`config.mk`:
```
export PLATFORM = ihp-sg13g2
export DESIGN_NAME = system_ctrl
export DESIGN_NICKNAME = d
export VERILOG_FILES = /design/src/rtl/system_ctrl_pkg.sv /design/src/rtl/system_ctrl.sv
export SDC_FILE = /design/constraint.sdc
export NUM_CORES = 1
export LEC_CHECK = 0
export BUFFER_PORTS_ARGS = -buffer_cell sg13g2_buf_2
export CAP_MARGIN = 10
export CORE_AREA = 18 18 81 84
export DETAILED_ROUTE_END_ITERATION = 16
export DIE_AREA = 0 0 99 102
export PLACE_DENSITY = 0.8
export SETUP_SLACK_MARGIN = 0.15
export SYNTH_ARGS = -nofsm -noshare
export SYNTH_HDL_FRONTEND = slang
export SYNTH_SLANG_ARGS = --single-unit
```
`constraint.sdc`:
```
create_clock -name i_clk -period 3.45 [get_ports i_clk]
set_input_delay 0.345 -clock i_clk [delete_from_list [all_inputs] [get_ports i_clk]]
set_output_delay 0.345 -clock i_clk [all_outputs]
set_load 0.02 [all_outputs]
```
`src/rtl/system_ctrl_pkg.sv`:
```
// Shared system definitions: command codes, datapath select encodings and
// the controller state encoding used by system_ctrl and the datapath.
package system_ctrl_pkg;

    // Command bytes that open a frame
    localparam logic [7:0] CMD_REG_WR = 8'hAA;
    localparam logic [7:0] CMD_REG_RD = 8'hBB;
    localparam logic [7:0] CMD_ALU_OP = 8'hCC;
    localparam logic [7:0] CMD_ALU    = 8'hDD;

    // Register-file address source select
    localparam logic [1:0] ADD_SRC_OP0 = 2'b00;
    localparam logic [1:0] ADD_SRC_OP1 = 2'b01;
    localparam logic [1:0] ADD_SRC_RX  = 2'b10;

    // TX data source select
    localparam logic OUT_SRC_ALU = 1'b0;
    localparam logic OUT_SRC_RF  = 1'b1;

    // Register-file data source select
    localparam logic DATA_SRC_RX = 1'b1;

    typedef enum logic [3:0] {
        ST_IDLE     = 4'd0,
        ST_WR_ADDR  = 4'd1,
        ST_WR_DATA  = 4'd2,
        ST_WR_EXEC  = 4'd3,
        ST_RD_ADDR  = 4'd4,
        ST_RD_WAIT  = 4'd5,
        ST_OPA      = 4'd6,
        ST_WR_A     = 4'd7,
        ST_OPB      = 4'd8,
        ST_WR_B     = 4'd9,
        ST_FUNC     = 4'd10,
        ST_ALU_WAIT = 4'd11,
        ST_TX_LOAD  = 4'd12,
        ST_TX_SEND  = 4'd13
    } state_e;

    // States in which the wait counter advances
    function automatic logic is_wait_state(input state_e s);
        logic w_res;
        case (s)
            ST_RD_WAIT, ST_ALU_WAIT, ST_TX_SEND: w_res = 1'b1;
            default:                             w_res = 1'b0;
        endcase
        return w_res;
    endfunction

endpackage

```
`src/rtl/system_ctrl.sv`:
```
// Command-frame controller: decodes UART command bytes and sequences the
// register file, ALU and TX path. Load/write strobes are combinational so
// they line up with the byte the datapath captures in the same cycle.
module system_ctrl
    import system_ctrl_pkg::*;
#(
    parameter int WIDTH   = 8,
    parameter int TIMEOUT = 15
) (
    input  logic             i_clk,
    input  logic             i_rst,
    input  logic [WIDTH-1:0] i_rx_data,
    input  logic             i_rx_data_valid,
    input  logic             i_reg_file_valid,
    input  logic             i_alu_valid,
    input  logic             i_tx_busy,
    output logic             o_alu_en,
    output logic             o_ld_alu_func,
    output logic             o_alu_clk_en,
    output logic             o_en_r,
    output logic             o_en_w,
    output logic             o_ld_rf_data,
    output logic             o_rf_data_source,
    output logic             o_ld_rf_add,
    output logic [1:0]       o_rf_add_source,
    output logic             o_output_source,
    output logic             o_tx_valid,
    output logic             o_err
);

    localparam int              CW          = $clog2(TIMEOUT + 1);
    localparam logic [CW-1:0]   TIMEOUT_CNT = CW'(TIMEOUT);

    state_e          r_state;
    state_e          w_state_next;
    logic [CW-1:0]   r_wait_cnt;
    logic            r_out_src;
    logic            w_out_src_next;
    logic            w_timeout;

    assign w_timeout = (r_wait_cnt == TIMEOUT_CNT);

    // State, wait counter and latched TX source registers
    always_ff @(posedge i_clk) begin
        if (!i_rst) begin
            r_state    <= ST_IDLE;
            r_wait_cnt <= {CW{1'b0}};
            r_out_src  <= OUT_SRC_ALU;
        end else begin
            r_state   <= w_state_next;
            r_out_src <= w_out_src_next;
            if (w_state_next != r_state) begin
                r_wait_cnt <= {CW{1'b0}};
            end else if (is_wait_state(r_state)) begin
                r_wait_cnt <= r_wait_cnt + CW'(1);
            end else begin
                r_wait_cnt <= r_wait_cnt;
            end
        end
    end

    // Next-state decode and control outputs; everything is held at 0 while
    // reset is low so no datapath write slips out of an abandoned frame
    always_comb begin
        w_state_next     = r_state;
        w_out_src_next   = r_out_src;
        o_alu_en         = 1'b0;
        o_ld_alu_func    = 1'b0;
        o_alu_clk_en     = 1'b0;
        o_en_r           = 1'b0;
        o_en_w           = 1'b0;
        o_ld_rf_data     = 1'b0;
        o_rf_data_source = 1'b0;
        o_ld_rf_add      = 1'b0;
        o_rf_add_source  = 2'b00;
        o_output_source  = 1'b0;
        o_tx_valid       = 1'b0;
        o_err            = 1'b0;
        if (!i_rst) begin
            w_state_next   = ST_IDLE;
            w_out_src_next = OUT_SRC_ALU;
        end else begin
            case (r_state)
                ST_IDLE: begin
                    if (i_rx_data_valid) begin
                        if (i_rx_data == WIDTH'(CMD_REG_WR))      w_state_next = ST_WR_ADDR;
                        else if (i_rx_data == WIDTH'(CMD_REG_RD)) w_state_next = ST_RD_ADDR;
                        else if (i_rx_data == WIDTH'(CMD_ALU_OP)) w_state_next = ST_OPA;
                        else if (i_rx_data == WIDTH'(CMD_ALU))    w_state_next = ST_FUNC;
                        else                                      w_state_next = ST_IDLE;
                    end else begin
                        w_state_next = ST_IDLE;
                    end
                end
                ST_WR_ADDR, ST_RD_ADDR: begin
                    if (i_rx_data_valid) begin
                        o_ld_rf_add     = 1'b1;
                        o_rf_add_source = ADD_SRC_RX;
                        w_state_next    = (r_state == ST_WR_ADDR) ? ST_WR_DATA : ST_RD_WAIT;
                    end else begin
                        w_state_next = r_state;
                    end
                end
                ST_WR_DATA: begin
                    if (i_rx_data_valid) begin
                        o_ld_rf_data     = 1'b1;
                        o_rf_data_source = DATA_SRC_RX;
                        w_state_next     = ST_WR_EXEC;
                    end else begin
                        w_state_next = ST_WR_DATA;
                    end
                end
                ST_OPA, ST_OPB: begin
                    if (i_rx_data_valid) begin
                        o_ld_rf_add      = 1'b1;
                        o_rf_add_source  = (r_state == ST_OPA) ? ADD_SRC_OP0 : ADD_SRC_OP1;
                        o_ld_rf_data     = 1'b1;
                        o_rf_data_source = DATA_SRC_RX;
                        w_state_next     = (r_state == ST_OPA) ? ST_WR_A : ST_WR_B;
                    end else begin
                        w_state_next = r_state;
                    end
                end
                ST_WR_EXEC: begin
                    o_en_w       = 1'b1;
                    w_state_next = ST_IDLE;
                end
                ST_WR_A: begin
                    o_en_w       = 1'b1;
                    w_state_next = ST_OPB;
                end
                ST_WR_B: begin
                    o_en_w       = 1'b1;
                    w_state_next = ST_FUNC;
                end
                ST_FUNC: begin
                    if (i_rx_data_valid) begin
                        o_ld_alu_func = 1'b1;
                        w_state_next  = ST_ALU_WAIT;
                    end else begin
                        w_state_next = ST_FUNC;
                    end
                end
                ST_RD_WAIT: begin
                    if (w_timeout) begin
                        o_err        = 1'b1;
                        w_state_next = ST_IDLE;
                    end else begin
                        o_en_r = 1'b1;
                        if (i_reg_file_valid) begin
                            w_out_src_next = OUT_SRC_RF;
                            w_state_next   = ST_TX_LOAD;
                        end else begin
                            w_state_next = ST_RD_WAIT;
                        end
                    end
                end
                ST_ALU_WAIT: begin
                    if (w_timeout) begin
                        o_err        = 1'b1;
                        w_state_next = ST_IDLE;
                    end else begin
                        o_alu_en     = 1'b1;
                        o_alu_clk_en = 1'b1;
                        if (i_alu_valid) begin
                            w_out_src_next = OUT_SRC_ALU;
                            w_state_next   = ST_TX_LOAD;
                        end else begin
                            w_state_next = ST_ALU_WAIT;
                        end
                    end
                end
                ST_TX_LOAD: begin
                    o_output_source = r_out_src;
                    w_state_next    = ST_TX_SEND;
                end
                ST_TX_SEND: begin
                    o_output_source = r_out_src;
                    if (w_timeout) begin
                        o_err        = 1'b1;
                        w_state_next = ST_IDLE;
                    end else if (!i_tx_busy) begin
                        o_tx_valid   = 1'b1;
                        w_state_next = ST_IDLE;
                    end else begin
                        w_state_next = ST_TX_SEND;
                    end
                end
                default: begin
                    w_state_next = ST_IDLE;
                end
            endcase
        end
    end

endmodule
```
==> After elaboration in Yosys (flattened, before gate mapping) <==
Cells that the tools add are included.
{ "totals": {"elab_cells": 94, "register_bits": 9, "input_bits": 14} }
{ "op_classes": {"n_addsub": 1, "mux": 55, "eq_ne": 23, "n_reduce_logical": 11, "bitwise_logic": 1} }
{ "op_table": {"columns": ["operator", "n"], "rows": [
  ["$mux W4", 14],
  ["$pmux W4 S11", 1],
  ["$mux W1", 34],
  ["$eq A8 B8 Y1 const B", 4],
  ["$eq A4 B4 Y1 const B", 7],
  ["$eq A4 B3 Y1 const B", 4],
  ["$reduce_or A3 Y1", 3],
  ["$eq A4 B2 Y1 const B", 2],
  ["$ne A2 B2 Y1 const B", 4],
  ["$reduce_or A2 Y1", 4],
  ["$mux W3", 2],
  ["$reduce_and A5 Y1", 1],
  ["$add A4 B1 Y4 const B", 1],
  ["$eq A4 B1 Y1 const B", 1],
  ["$logic_not A4 Y1", 1],
  ["$mux W2", 2],
  ["$ne A4 B4 Y1", 1],
  ["$pmux W2 S2", 1],
  ["$reduce_or A4 Y1", 1],
  ["$pmux W1 S2", 1],
  ["$reduce_bool A2 Y1", 1],
  ["$not A1 Y1", 1]
]} }

==> Logic depth before layout (Yosys ltp) <==
Gate-level depths: netlist of the first run.
{ "depth": {"ltp_word": 11, "depth_mapped": 8, "depth_no_buf": 6} }

==> Least setup slack after synthesis of the first run <==
Ideal clock, no wire load.
{ "synth_timing": {"path_kind": "register to output", "startpoint": "reg r_state[2]", "endpoint": "out o_alu_en", "path_buffers": 2, "required_time_ns": 3.105, "path_stages_with_launch": 5, "arrival_time_ns": 1.051, "setup_slack_ns": 2.054, "cell_sequence": "dfrbpq_1 > buf_16 > nand3b_1 > nor4_1 > buf_1"} }
{ "synth_between": {"elab_chain_len": 3} }
{ "synth_rtl": {"columns": ["item", "line_no", "text"], "rows": [
  ["start, declared", "system_ctrl.sv:34", "state_e r_state;"],
  ["start signal, assigned", "system_ctrl.sv:50", "r_state <= w_state_next;"],
  ["$eq A4 B4 Y1", null, null],
  ["$mux W1 (2 in a row)", null, null],
  ["end, declared", "system_ctrl.sv:17", "output logic o_alu_en,"]
]} }
Every way passes these cells.

==> Worst setup path in the final report of the first run <==
{ "layout_timing": {"startpoint": "reg r_state[2]", "endpoint": "out o_err"} }
{ "layout_between": {"elab_chain_len": 4} }
{ "layout_rtl": {"columns": ["item", "line_no", "text"], "rows": [
  ["$eq A4 B4 Y1 or $eq A4 B3 Y1 (tied branches)", "system_ctrl.sv:83", "case (r_state)"],
  ["$reduce_or A3 Y1 (no source line) *", null, null],
  ["$mux W1 *", null, null],
  ["$mux W1 *", "system_ctrl.sv:79", "if (!i_rst) begin"],
  ["end, declared", "system_ctrl.sv:28", "output logic o_err"]
]} }
Every way passes the cells marked *; elsewhere a longest branch is shown, timed or not.

==> results.md, run 1 <==
- Synth Cell Area: 0.00192 mm2
- Unique masters post-synth: 32
- Fillers: 255
- ANT nets after route: 0
- Number of synthesized register bits: 9
- HPWL after detailed placement: 3.63 mm
- Critical Path Sink Type: output port
- I/O Buffers: 26
- Hold endpoint: r_out_src$_SDFFE_PN0P_
- Average size of a mapped cell: 12.7 um2
- Critical Path Fanout Max: 5
- P per Cell Area: 118 mW/mm2
- Max cap viols: 0
- Unrepaired setup endpoints after global routing: no
- Wirelength per Cell: 23.0 um
- Min Tclk post-route: 1710 ps
- Post-synthesis sequential area ratio: 0.229
- Final Hold Vio Count: 0
- Tap Cells: 0
- # rows: 17
- Final setup TNS: 0 ps
- Reg-to-reg startpoint: r_wait_cnt[0]$_SDFFE_PP0P_
- Vias: 1188
- Synth warnings: 1
- DP Worst Slack: 1870 ps
- Startpoint Class: register
- FF+latch area: 441 um2
- WP buf/inv: 3
- Antenna violations before repair: 0
- CP Class: register to output port
- Peak supply drop: 0.514 mV
- Final WL: 4.34 mm
- Synthesized netlist cell count: 151
- Status: complete, no violations
- Max-slew violations: 0
- Initial drt markers: 73
- Tcrit/Tclk final: 0.497
- Worst Path Arrival: 1370 ps
- CTS-repair resized insts: 0
- # setup viols final: 0
- Die Y: 102 um
- Worst hold start: r_out_src$_SDFFE_PN0P_
- Setup WS post-layout: 1740 ps
- GRT Residual Overflow: 0
- Clock Tree Buf Depth: 2
- Cells on worst reg2reg path: 6
- Largest net degree at the start of global routing: 9
- Hold path depth: 2
- First-pass GRT wire length: 7.18 mm
- # H-tree levels: 1
- Top_reg_cell synth: dfrbpq_1
- Synth area leader: dfrbpq_1
- Post-synth top area share: 0.229
- Top post-synthesis cells by area: dfrbpq_1 (23%), nor2_1 (7.6%), buf_8 (7.4%), nor3_1 (6.6%), nand2_1 (5.7%)
- Ports: 27
- R2r endpoint: r_wait_cnt[3]$_SDFFE_PP0P_
- CP max-delay cell: a21oi_1
- Most common cell after layout, fill and taps aside: buf_2
- CTS root buffer: buf_2
- Family with the most delay on the worst path: simple AND/OR/NAND/NOR gates
- Die width: 99 um
- Area Growth Syn to Fin: 9.73%
- Sink Count: 9
- WHS: 350 ps
- Cell repeated most along the worst path: buf_1
- Pins over their fanout limit: 0
- Area of the die: 0.0101 mm2
- Crit path required time: 3110 ps
- Total CTS buffers: 3
- Core area: 0.00401 mm2
- Clock skew: 15.6 ps
- Actual slew at the worst max-slew pin: 412 ps
- Initial Utilization: 0.479
- Vias in the first global route: 1153
- GR Util All Layers: 0.0629
- Clock-pin slew on the worst setup and hold paths: 70 ps
- First-pass DRT Iterations: 4
- Area occupied by multi-input gates: 0.00120 mm2
- Most frequent cells in the layout: buf_2 (29), nor2_1 (20), nand2_1 (15), nor3_1 (14), buf_1 (11)
- Net count reported at finish: 204
- Number of vias per cell: 6.29
- DRC Markers: 0
- Hold Crit Class: register to register
- Setup Buffers After CTS: 0
- Layout cell share with drive strength beyond 1: 0.180
- Routability cong.: 0.504
- Reg-to-reg slack, setup: 1840 ps
- Worst skew pair latency: 170 ps
- Post-CTS Hold Buffers: 0
- Crit-path max cell delay: 260 ps
- CP cell instances: buf_1, buf_1, nand3b_1, a21oi_1, and3_1, buf_2
- LEAKAGE: 124 nW
- Diodes inserted: 0
- TritonCTS clock tree: done
- FMAX: 584 MHz
- Slew margin rel.: 0.836
through the flow:
stage	power (mW)	cells	cell area, um2	util
after global routing	0.262	189	2110	0.526
after detailed placement	0.206	185	2080	0.518
final	0.248	189	2110	0.526
after CTS	0.249	189	2110	0.526
after global placement	0.204	185	2080	0.518
after floorplan	0.196	159	1980	-
cell families after synthesis:
family                 Yosys count  share of synthesized area
flip-flops                       9                      0.229
AND/OR/NAND/NOR                 93                      0.449
XOR/XNOR                         6                     0.0453
AO/OA/AOI/OAI                   24                      0.132
buffers and inverters           18                      0.141
other                            1                    0.00378
routing by layer:
layer   vias up  global-route usage  part of all wire  wire length (um)
Metal5        -                   0            0.0087                38
Metal4        2             0.00376             0.040               172
Metal3       33              0.0977              0.44              1900
Metal2      545               0.156              0.51              2230
Metal1      608                   -                 -                 -
report_power, final:
part | internal [mW] | total (mW) | switching (mW)
logic | 0.0233 | 0.0591 | 0.0358
registers | 0.144 | 0.146 | 0.00223
clock network | 0.0182 | 0.0434 | 0.0251
flip-flops by register name, indices dropped and copies added (netlist names):
name        flops
r_out_src       1
r_wait_cnt      4
r_state         4
final cells by class:
cell class	instances	share of cell area
multi-input combinational	123	0.571
sequential	9	0.209
timing repair buffer	37	0.150
tie	9	0.0310
inverter	7	0.0241
clock buffer	3	0.0129
clock inverter	1	0.00258
cell usage after synthesis (all sizes together), types with 4 or more instances:
library cell	number
nor2b	6
nand3b	4
dfrbpq	9
nand2	15
o21ai	5
buf	11
a21oi	8
or2	4
nand4	9
nor2	20
nor3	15
a22oi	5
nor4	6
xor2	5
nand2b	4
inv	7
worst min-delay path, delay by kind of cell, from the launching register on:
family / cells / cell delay (ps)
AOI/OAI and AO/OA: 1 / 80
buffers and inverters: 1 / 50
DFF: 1 / 190
how the worst max path moves through the flow:
stage,slack [ps],startpoint,endpoint,cells after the start
finish,1740,r_state[2]$_SDFF_PN0_,o_err,6
global route,1590,r_state[2]$_SDFF_PN0_,o_err,6
CTS,1750,r_state[2]$_SDFF_PN0_,o_err,6
detailed placement,1870,i_rst,r_wait_cnt[1]$_SDFFE_PP0P_,8
global placement,1940,i_rst,r_wait_cnt[1]$_SDFFE_PP0P_,8
floorplan,2050,r_state[2]$_SDFF_PN0_,o_alu_en,4
No activity file was read; power rests on OpenSTA's default activity.
==> run 2, diff against run 1 <==
--- a/config.mk
+++ b/config.mk
@@ -5,12 +5,13 @@
 export SDC_FILE = /design/constraint.sdc
 export NUM_CORES = 1
 export LEC_CHECK = 0
+export ABC_AREA = 1
 export BUFFER_PORTS_ARGS = -buffer_cell sg13g2_buf_2
 export CAP_MARGIN = 10
 export CORE_AREA = 18 18 81 84
 export DETAILED_ROUTE_END_ITERATION = 16
 export DIE_AREA = 0 0 99 102
-export PLACE_DENSITY = 0.8
+export PLACE_DENSITY = 0.74
 export SETUP_SLACK_MARGIN = 0.15
 export SYNTH_ARGS = -nofsm -noshare
 export SYNTH_HDL_FRONTEND = slang
==> constraint.sdc (replaced) <==
create_clock -name i_clk -period 1.6 [get_ports i_clk]
set_input_delay 0.16 -clock i_clk [delete_from_list [all_inputs] [get_ports i_clk]]
set_output_delay 0.16 -clock i_clk [all_outputs]
set_load 0.02 [all_outputs]
==> results.md, run 2 <==
- Seq pwr share: 0.693 (+0.106)
- Top flop regs: r_state x4, r_wait_cnt x4, r_out_src x1
- Switching share of power: 0.182 (-0.0717)
- Final setup TNS: 0 ps (unchanged)
- Peak supply drop: 1.97 mV (+280%)
- Most frequent cell after synthesis: nand2_1
- Simple logic cell fraction of the synthesized area: 0.567 (+0.118)
- Tcrit/Tclk final: 0.811
- First-pass GRT wire length: 6.07 mm (-15%)
- R2r endpoint: r_wait_cnt[2]$_SDFFE_PP0P_
- ANT nets after route: 0 (unchanged)
- Post-synthesis sequential area ratio: 0.258 (+0.0285)
- Setup crit end: r_wait_cnt[2]$_SDFFE_PP0P_
- # H-tree levels: 1 (unchanged)
- Psw: 0.0799 mW (+26%)
- # rows: 17 (unchanged)
- Max-slew violations: 0 (unchanged)
- Routed wl Metal3: 1.65 mm (-13%)
- Synthesized netlist cell count: 159 (+5.3%)
- Critical Path Fanout Max: 6 (+1)
- Unique masters post-synth: 20 (-38%)
- Ports: 27 (unchanged)
- Vias in the first global route: 1079 (-6.4%)
- WP buf/inv: 2 (-1)
- Family with the most delay on the worst path: simple AND/OR/NAND/NOR gates
- Internal: 0.358 mW (+93%)
- Largest family of logic cells by synthesized area: simple AND/OR/NAND/NOR gates
- Setup WS post-layout: 303 ps (-1430 ps)
- Slew margin rel.: 0.918 (+0.0824)
- P per Cell Area: 214 mW/mm2 (+81%)
- Critical Path Stages: 12 (+6)
- Area Growth Syn to Fin: 19.7%
- Complex-gate fraction of the synthesized area: 0.0531 (-0.0790)
- GRT Residual Overflow: 0 (unchanged)
- LEAKAGE: 129 nW (+4.1%)
- Actual slew at the worst max-slew pin: 205 ps (-207 ps)
- Area of the die: 0.0101 mm2 (unchanged)
- Comb pwr share: 0.089 (-0.149)
- DRC Markers: 0 (unchanged)
- Worst Path Arrival: 1330 ps (-40 ps)
- CTS root buffer: buf_2
- Die Y: 102 um (unchanged)
- WHS: 204 ps (-146 ps)
- Fin util: 0.510 (-0.0154)
- Reg-to-reg slack, setup: 300 ps (-1540 ps)
- Worst setup startpoint: r_state[2]$_SDFF_PN0_
- Cells on worst reg2reg path: 12 (+6)
- Crit path required time: 1630 ps (-1480 ps)
- Layout cell share with drive strength beyond 1: 0.308 (+0.128)
- Startpoint Class: register
- Pins over their fanout limit: 0 (unchanged)
- Die width: 99 um (unchanged)
- TritonCTS clock tree: done
- Largest net degree at the start of global routing: 9 (unchanged)
- Antenna violations before repair: 0 (unchanged)
- Tap Cells: 0 (unchanged)
- Routability cong.: 0.549 (+8.9%)
- Multiplexer share of the synthesized area: 0 (unchanged)
- Post-synth top area share: 0.258 (+0.0285)
- Synth area leader: dfrbpq_1
- Average size of a mapped cell: 10.7 um2 (-16%)
- Initial Utilization: 0.426 (-0.0529)
- Sink Count: 9 (unchanged)
- Fillers: 260 (+2.0%)
- Metal4 wire len: 236 um (+37%)
- Wirelength per Cell: 19.2 um (-16%)
- Worst skew pair latency: 170 ps (about the same)
- Top post-synthesis cells by area: dfrbpq_1 (26%), nand2_1 (16%), nand2_2 (9.6%), nor2_1 (8.5%), nand3_1 (6.9%)
- Total CTS buffers: 3 (unchanged)
- Commonest cells in the netlist: nand2_1 (38), nor2_1 (20), inv_1 (15), nand2_2 (15), nand3_1 (13)
- Number of vias per cell: 5.48 (-13%)
- Synth Cell Area: 0.00171 mm2 (-11%)
- DP Worst Slack: 300 ps (-1570 ps)
- Routed Metal2 length: 1.92 mm (-14%)
- Min Tclk post-route: 1300 ps
- Synth warnings: 1 (unchanged)
- Most common cell after layout, fill and taps aside: nand2_1
- Reg-to-reg startpoint: r_state[2]$_SDFF_PN0_
- HPWL after detailed placement: 3.16 mm (-13%)
- # setup viols final: 0 (unchanged)
- CP Class: register to register
- Status: complete, no violations
- Xor/xnor share of the synthesized area: 0.0340 (-0.0114)
- I/O Buffers: 26 (unchanged)
- Final Hold Vio Count: 0 (unchanged)
- Core area: 0.00401 mm2 (unchanged)
- Clock-pin slew on the worst setup and hold paths: 60 ps (about the same)
- Initial drt markers: 112 (+53%)
- Clock power frac: 0.217 (+0.042)
- Diodes inserted: 0 (unchanged)
- FMAX: 771 MHz
- Critical Path Sink Type: register
- Crit-path max cell delay: 280 ps (+20 ps)
- Clock Tree Buf Depth: 2 (unchanged)
- First-pass DRT Iterations: 4 (unchanged)
- Net count reported at finish: 213 (+4.4%)
- Final WL: 3.80 mm (-12%)
- Unrepaired setup endpoints after global routing: no
- Vias: 1085 (-8.7%)
- CP max-delay cell: dfrbpq_1
- CP cell instances: inv_2, nor2_1, nand2_2, nor2_1, inv_1, o21ai_1, nor2_1, nand2_1, nand2_1, nand2_1, nand2_2, nor3_1
- Most frequent cells in the layout: nand2_1 (38), buf_2 (29), nor2_1 (20), inv_1 (16), nand2_2 (15)
- GR Util All Layers: 0.0531 (-0.00980)
- Clock skew: 10.6 ps (-5.03 ps)
- Number of synthesized register bits: 9 (unchanged)
- Max cap viols: 0 (unchanged)
- Top_reg_cell synth: dfrbpq_1
- Post-CTS Hold Buffers: 0 (unchanged)
- Hold Crit Class: primary input to register
run 2: layout make-up:
type,count,area [um2],share of cell area
multi-input cells,127,1120,0.546
flip-flops and latches,9,445,0.217
repair buffers,29,258,0.126
inverters,20,129,0.0629
tie cells,9,65.3,0.0319
clock buffers,3,27.2,0.0133
clock inverters,1,5.44,0.00266
run 2: how the worst min path moves through the flow:
stage | slack [ps] | endpoint | start | cells after the start
2_1_floorplan | 240 | r_state[2]$_SDFF_PN0_ | i_rst | 2
3_3_place_gp | 280 | r_out_src$_SDFFE_PN0P_ | r_out_src$_SDFFE_PN0P_ | 2
3_5_place_dp | 280 | r_out_src$_SDFFE_PN0P_ | r_out_src$_SDFFE_PN0P_ | 2
4_1_cts | 200 | r_state[2]$_SDFF_PN0_ | i_rst | 3
5_1_grt | 200 | r_state[2]$_SDFF_PN0_ | i_rst | 3
6_report | 200 | r_state[2]$_SDFF_PN0_ | i_rst | 3
run 2: power by group through the flow:
stage                     Clock (mW)  Sequential, mW  Combinational [mW]
after floorplan                    0           0.309              0.0204
after global placement             0           0.309              0.0366
after detailed placement           0           0.309              0.0376
after CTS                     0.0985           0.303              0.0378
after global routing           0.109           0.302              0.0437
final                         0.0951           0.303              0.0391
run 2: tightest hold or removal path: cells and delay by family:
kind	cells	cell delay, ps
simple gates	1	50
buf+inv	2	130
run 2: timing repair:
| action | CTS | global route |
|---|---|---|
| endpoints found under the setup margin | 0 | 3 |
| gates resized for setup | 0 | 2 |
| setup buffers | 0 | 3 |
| hold endpoints to repair | 0 | 0 |
run 2: kinds of logic (layout without fill, tap and decap cells):
family	Yosys count	in the layout
other cells	1	9
simple gates	113	113
xor+xnor	4	4
flops	9	9
compound gates	10	10
buf+inv	22	53
run 2: stage by stage:
step,cell area (um2),total power [mW],instances
floorplan,1770,0.329,167
global placement,1990,0.346,191
detailed placement,1990,0.347,191
CTS,2020,0.439,195
global route,2050,0.455,198
finish,2050,0.438,198
run 2: routing by layer:
| layer | up-vias | track usage | share of wire |
|---|---|---|---|
| Metal1 | 570 | - | - |
| Metal4 | 0 | 0 | 0.062 |
| Metal5 | - | 0 | 0 |
| Metal2 | 463 | 0.130 | 0.50 |
| Metal3 | 52 | 0.0866 | 0.43 |
==> run 3, diff against run 2 <==
==> constraint.sdc (replaced) <==
create_clock -name i_clk -period 1.3 [get_ports i_clk]
set_input_delay 0.13 -clock i_clk [delete_from_list [all_inputs] [get_ports i_clk]]
set_output_delay 0.13 -clock i_clk [all_outputs]
set_load 0.02 [all_outputs]
==> results.md, run 3 (same netlist as run 2, synthesis figures left out) <==
- Post-CTS Hold Buffers: 0 (unchanged)
- # setup viols final: 1 (+1)
- Crit path required time: 1330 ps (-300 ps)
- Metal2 Use GR: 0.152 (+0.0221)
- Most common cell after layout, fill and taps aside: buf_2
- Status: finished, violations left
- Antenna violations before repair: 0 (unchanged)
- Setup crit end: r_wait_cnt[2]$_SDFFE_PP0P_
- Clock-pin slew on the worst setup and hold paths: 70 ps (about the same)
- Die width: 99 um (unchanged)
- Metal4 Track Usage GR: 0 (unchanged)
- Metal3 usage: 0.0896 (+0.00297)
- Worst skew pair latency: 160 ps (about the same)
- Final WL: 4.65 mm (+22%)
- Routability cong.: 0.548 (-0.18%)
- CP max-delay cell: dfrbpq_2
- CP Class: register to register
- Hold Crit Class: primary input to register
- Tap Cells: 0 (unchanged)
- Most frequent cells in the layout: buf_2 (32), buf_1 (31), nand2_1 (30), nand2_2 (23), nor2_2 (16)
- CTS root buffer: buf_2
- Crit-path max cell delay: 260 ps (-20 ps)
- R2r endpoint: r_wait_cnt[2]$_SDFFE_PP0P_
- Reg-to-reg slack, setup: -5 ps (-310 ps)
- FMAX: 766 MHz (-0.59%)
- Vias: 1262 (+16%)
- LEAKAGE: 111 nW (-14%)
- GR Util All Layers: 0.0588 (+0.00574)
- First-pass DRT Iterations: 4 (unchanged)
- ANT nets after route: 0 (unchanged)
- Critical Path Stages: 13 (+1)
- Initial drt markers: 169 (+51%)
- Cell repeated most along the worst path: nand2_2
- Area Growth Syn to Fin: 43.3%
- Worst setup startpoint: r_state[0]$_SDFF_PN0_
- CP cell instances: inv_4, nor2_2, nand2_2, buf_1, nand2_1, nand2b_1, nand2_1, nand2_2, nand2_1, nand2_2, nand2_2, nand2_2, nor3_2
- Ports: 27 (unchanged)
- Clock Tree Buf Depth: 2 (unchanged)
- # rows: 17 (unchanged)
- I/O Buffers: 26 (unchanged)
- Total CTS buffers: 3 (unchanged)
- Sink Count: 9 (unchanged)
- Number of vias per cell: 5.46 (-0.30%)
- HPWL after detailed placement: 3.10 mm (-2.0%)
- Final Hold Vio Count: 0 (unchanged)
- WP buf/inv: 2 (unchanged)
- Max cap viols: 0 (unchanged)
- Top flop regs: r_state x4, r_wait_cnt x4, r_out_src x1
- Layout cell share with drive strength beyond 1: 0.416 (+0.108)
- P per Cell Area: 223 mW/mm2 (+4.1%)
- Actual slew at the worst max-slew pin: 202 ps (-3.06 ps)
- Net count reported at finish: 246 (+15%)
- Failing checks: setup timing
- Area of the die: 0.0101 mm2 (unchanged)
- Startpoint Class: register
- Setup WS post-layout: -5.00 ps (-308 ps)
- Die Y: 102 um (unchanged)
- TritonCTS clock tree: done
- Critical Path Sink Type: register
- Slew margin rel.: 0.919 (+0.00122)
- Cells on worst reg2reg path: 13 (+1)
- Largest net degree at the start of global routing: 9 (unchanged)
- Final setup TNS: -5.00 ps (-5.00 ps)
- Clock skew: 11.6 ps (+1.05 ps)
- Final instance area: 0.00245 mm2 (+20%)
- # H-tree levels: 1 (unchanged)
- Wirelength per Cell: 20.1 um (+4.9%)
- Initial Utilization: 0.426 (unchanged)
- Peak supply drop: 2.08 mV (+5.7%)
- Diodes inserted: 0 (unchanged)
- Family with the most delay on the worst path: simple AND/OR/NAND/NOR gates
- Reg-to-reg startpoint: r_state[0]$_SDFF_PN0_
- Min Tclk post-route: 1310 ps (+7.65 ps)
- Worst hold start: i_rst
- First-pass GRT wire length: 6.68 mm (+10%)
- Worst Path Arrival: 1330 ps (about the same)
- Tcrit/Tclk final: 1.00 (+0.193)
- Max-slew violations: 0 (unchanged)
- Core area: 0.00401 mm2 (unchanged)
- DP Worst Slack: 24.3 ps (-276 ps)
- Critical Path Fanout Max: 6 (unchanged)
- GRT Residual Overflow: 0 (unchanged)
- Top Usage Layer GRT: Metal2
- Pins over their fanout limit: 0 (unchanged)
- Vias in the first global route: 1155 (+7.0%)
- DRC Markers: 0 (unchanged)
- Unrepaired setup endpoints after global routing: yes
- Placed cell area: 0.00200 mm2 (+0.37%)
## run 3: cell count changes in the layout (fill, tap and decap cells not counted), moves of 6 or more
cell     before  now
nor3_2        0    6
nor3_1        9    3
nand2_1      38   30
nor2_2       10   16
nand2_2      15   23
nor2_1       20   14
buf_1         3   31
## run 3: final cells by class
cell class	count	area, um2
clock buffer	3	27.2
clock inverter	1	5.44
fill	229	1560
inverter	20	131
multi-input combinational	127	1230
sequential	9	454
tie	9	65.3
timing repair buffer	62	535
## run 3: where the power goes
part / switching (mW) / internal [mW]
clock: 0.0672 / 0.0484
combinational: 0.0332 / 0.0222
sequential: 0.000977 / 0.373
total: 0.101 / 0.444
## run 3: repair_timing
| action | in CTS | in global routing |
|---|---|---|
| setup endpoints to repair | 8 | 11 |
| gates resized for setup | 21 | 17 |
| endpoints found under the hold margin | 0 | 0 |
| gates cloned | 0 | 0 |
| pin swaps | 5 | 21 |
| setup buffers | 16 | 19 |
## run 3: how the worst min path moves through the flow
stage | endpoint | slack (ps) | cells past startpoint
final | r_state[2]$_SDFF_PN0_ | 180 | 3
after global routing | r_state[2]$_SDFF_PN0_ | 180 | 3
after CTS | r_state[2]$_SDFF_PN0_ | 170 | 3
after detailed placement | r_out_src$_SDFFE_PN0P_ | 290 | 2
after global placement | r_out_src$_SDFFE_PN0P_ | 280 | 2
after floorplan | r_state[2]$_SDFF_PN0_ | 210 | 2
## run 3: worst reg2reg max path: stages (launching register included)
cell,delay [ps]
dfrbpq_2,260
inv_4,40
nor2_2,110
nand2_2,100
buf_1,90
nand2_1,40
nand2b_1,70
nand2_1,60
nand2_2,70
nand2_1,50
nand2_2,50
nand2_2,40
nand2_2,100
nor3_2,90
## run 3: layer usage
metal / part of all wire / routed length, um
Metal2: 0.52 / 2400
Metal3: 0.40 / 1870
Metal4: 0.081 / 375
Metal5: 0 / 0
## run 3: per-stage QoR
| step | util | power (mW) | instances | hold WS (ps) |
|---|---|---|---|---|
| 6_report | 0.611 | 0.545 | 231 | 183 |
| 5_1_grt | 0.611 | 0.567 | 231 | 183 |
| 4_1_cts | 0.552 | 0.543 | 212 | 173 |
| 3_5_place_dp | 0.498 | 0.427 | 192 | 287 |
| 3_3_place_gp | 0.498 | 0.426 | 192 | 278 |
| 2_1_floorplan | - | 0.405 | 167 | 213 |
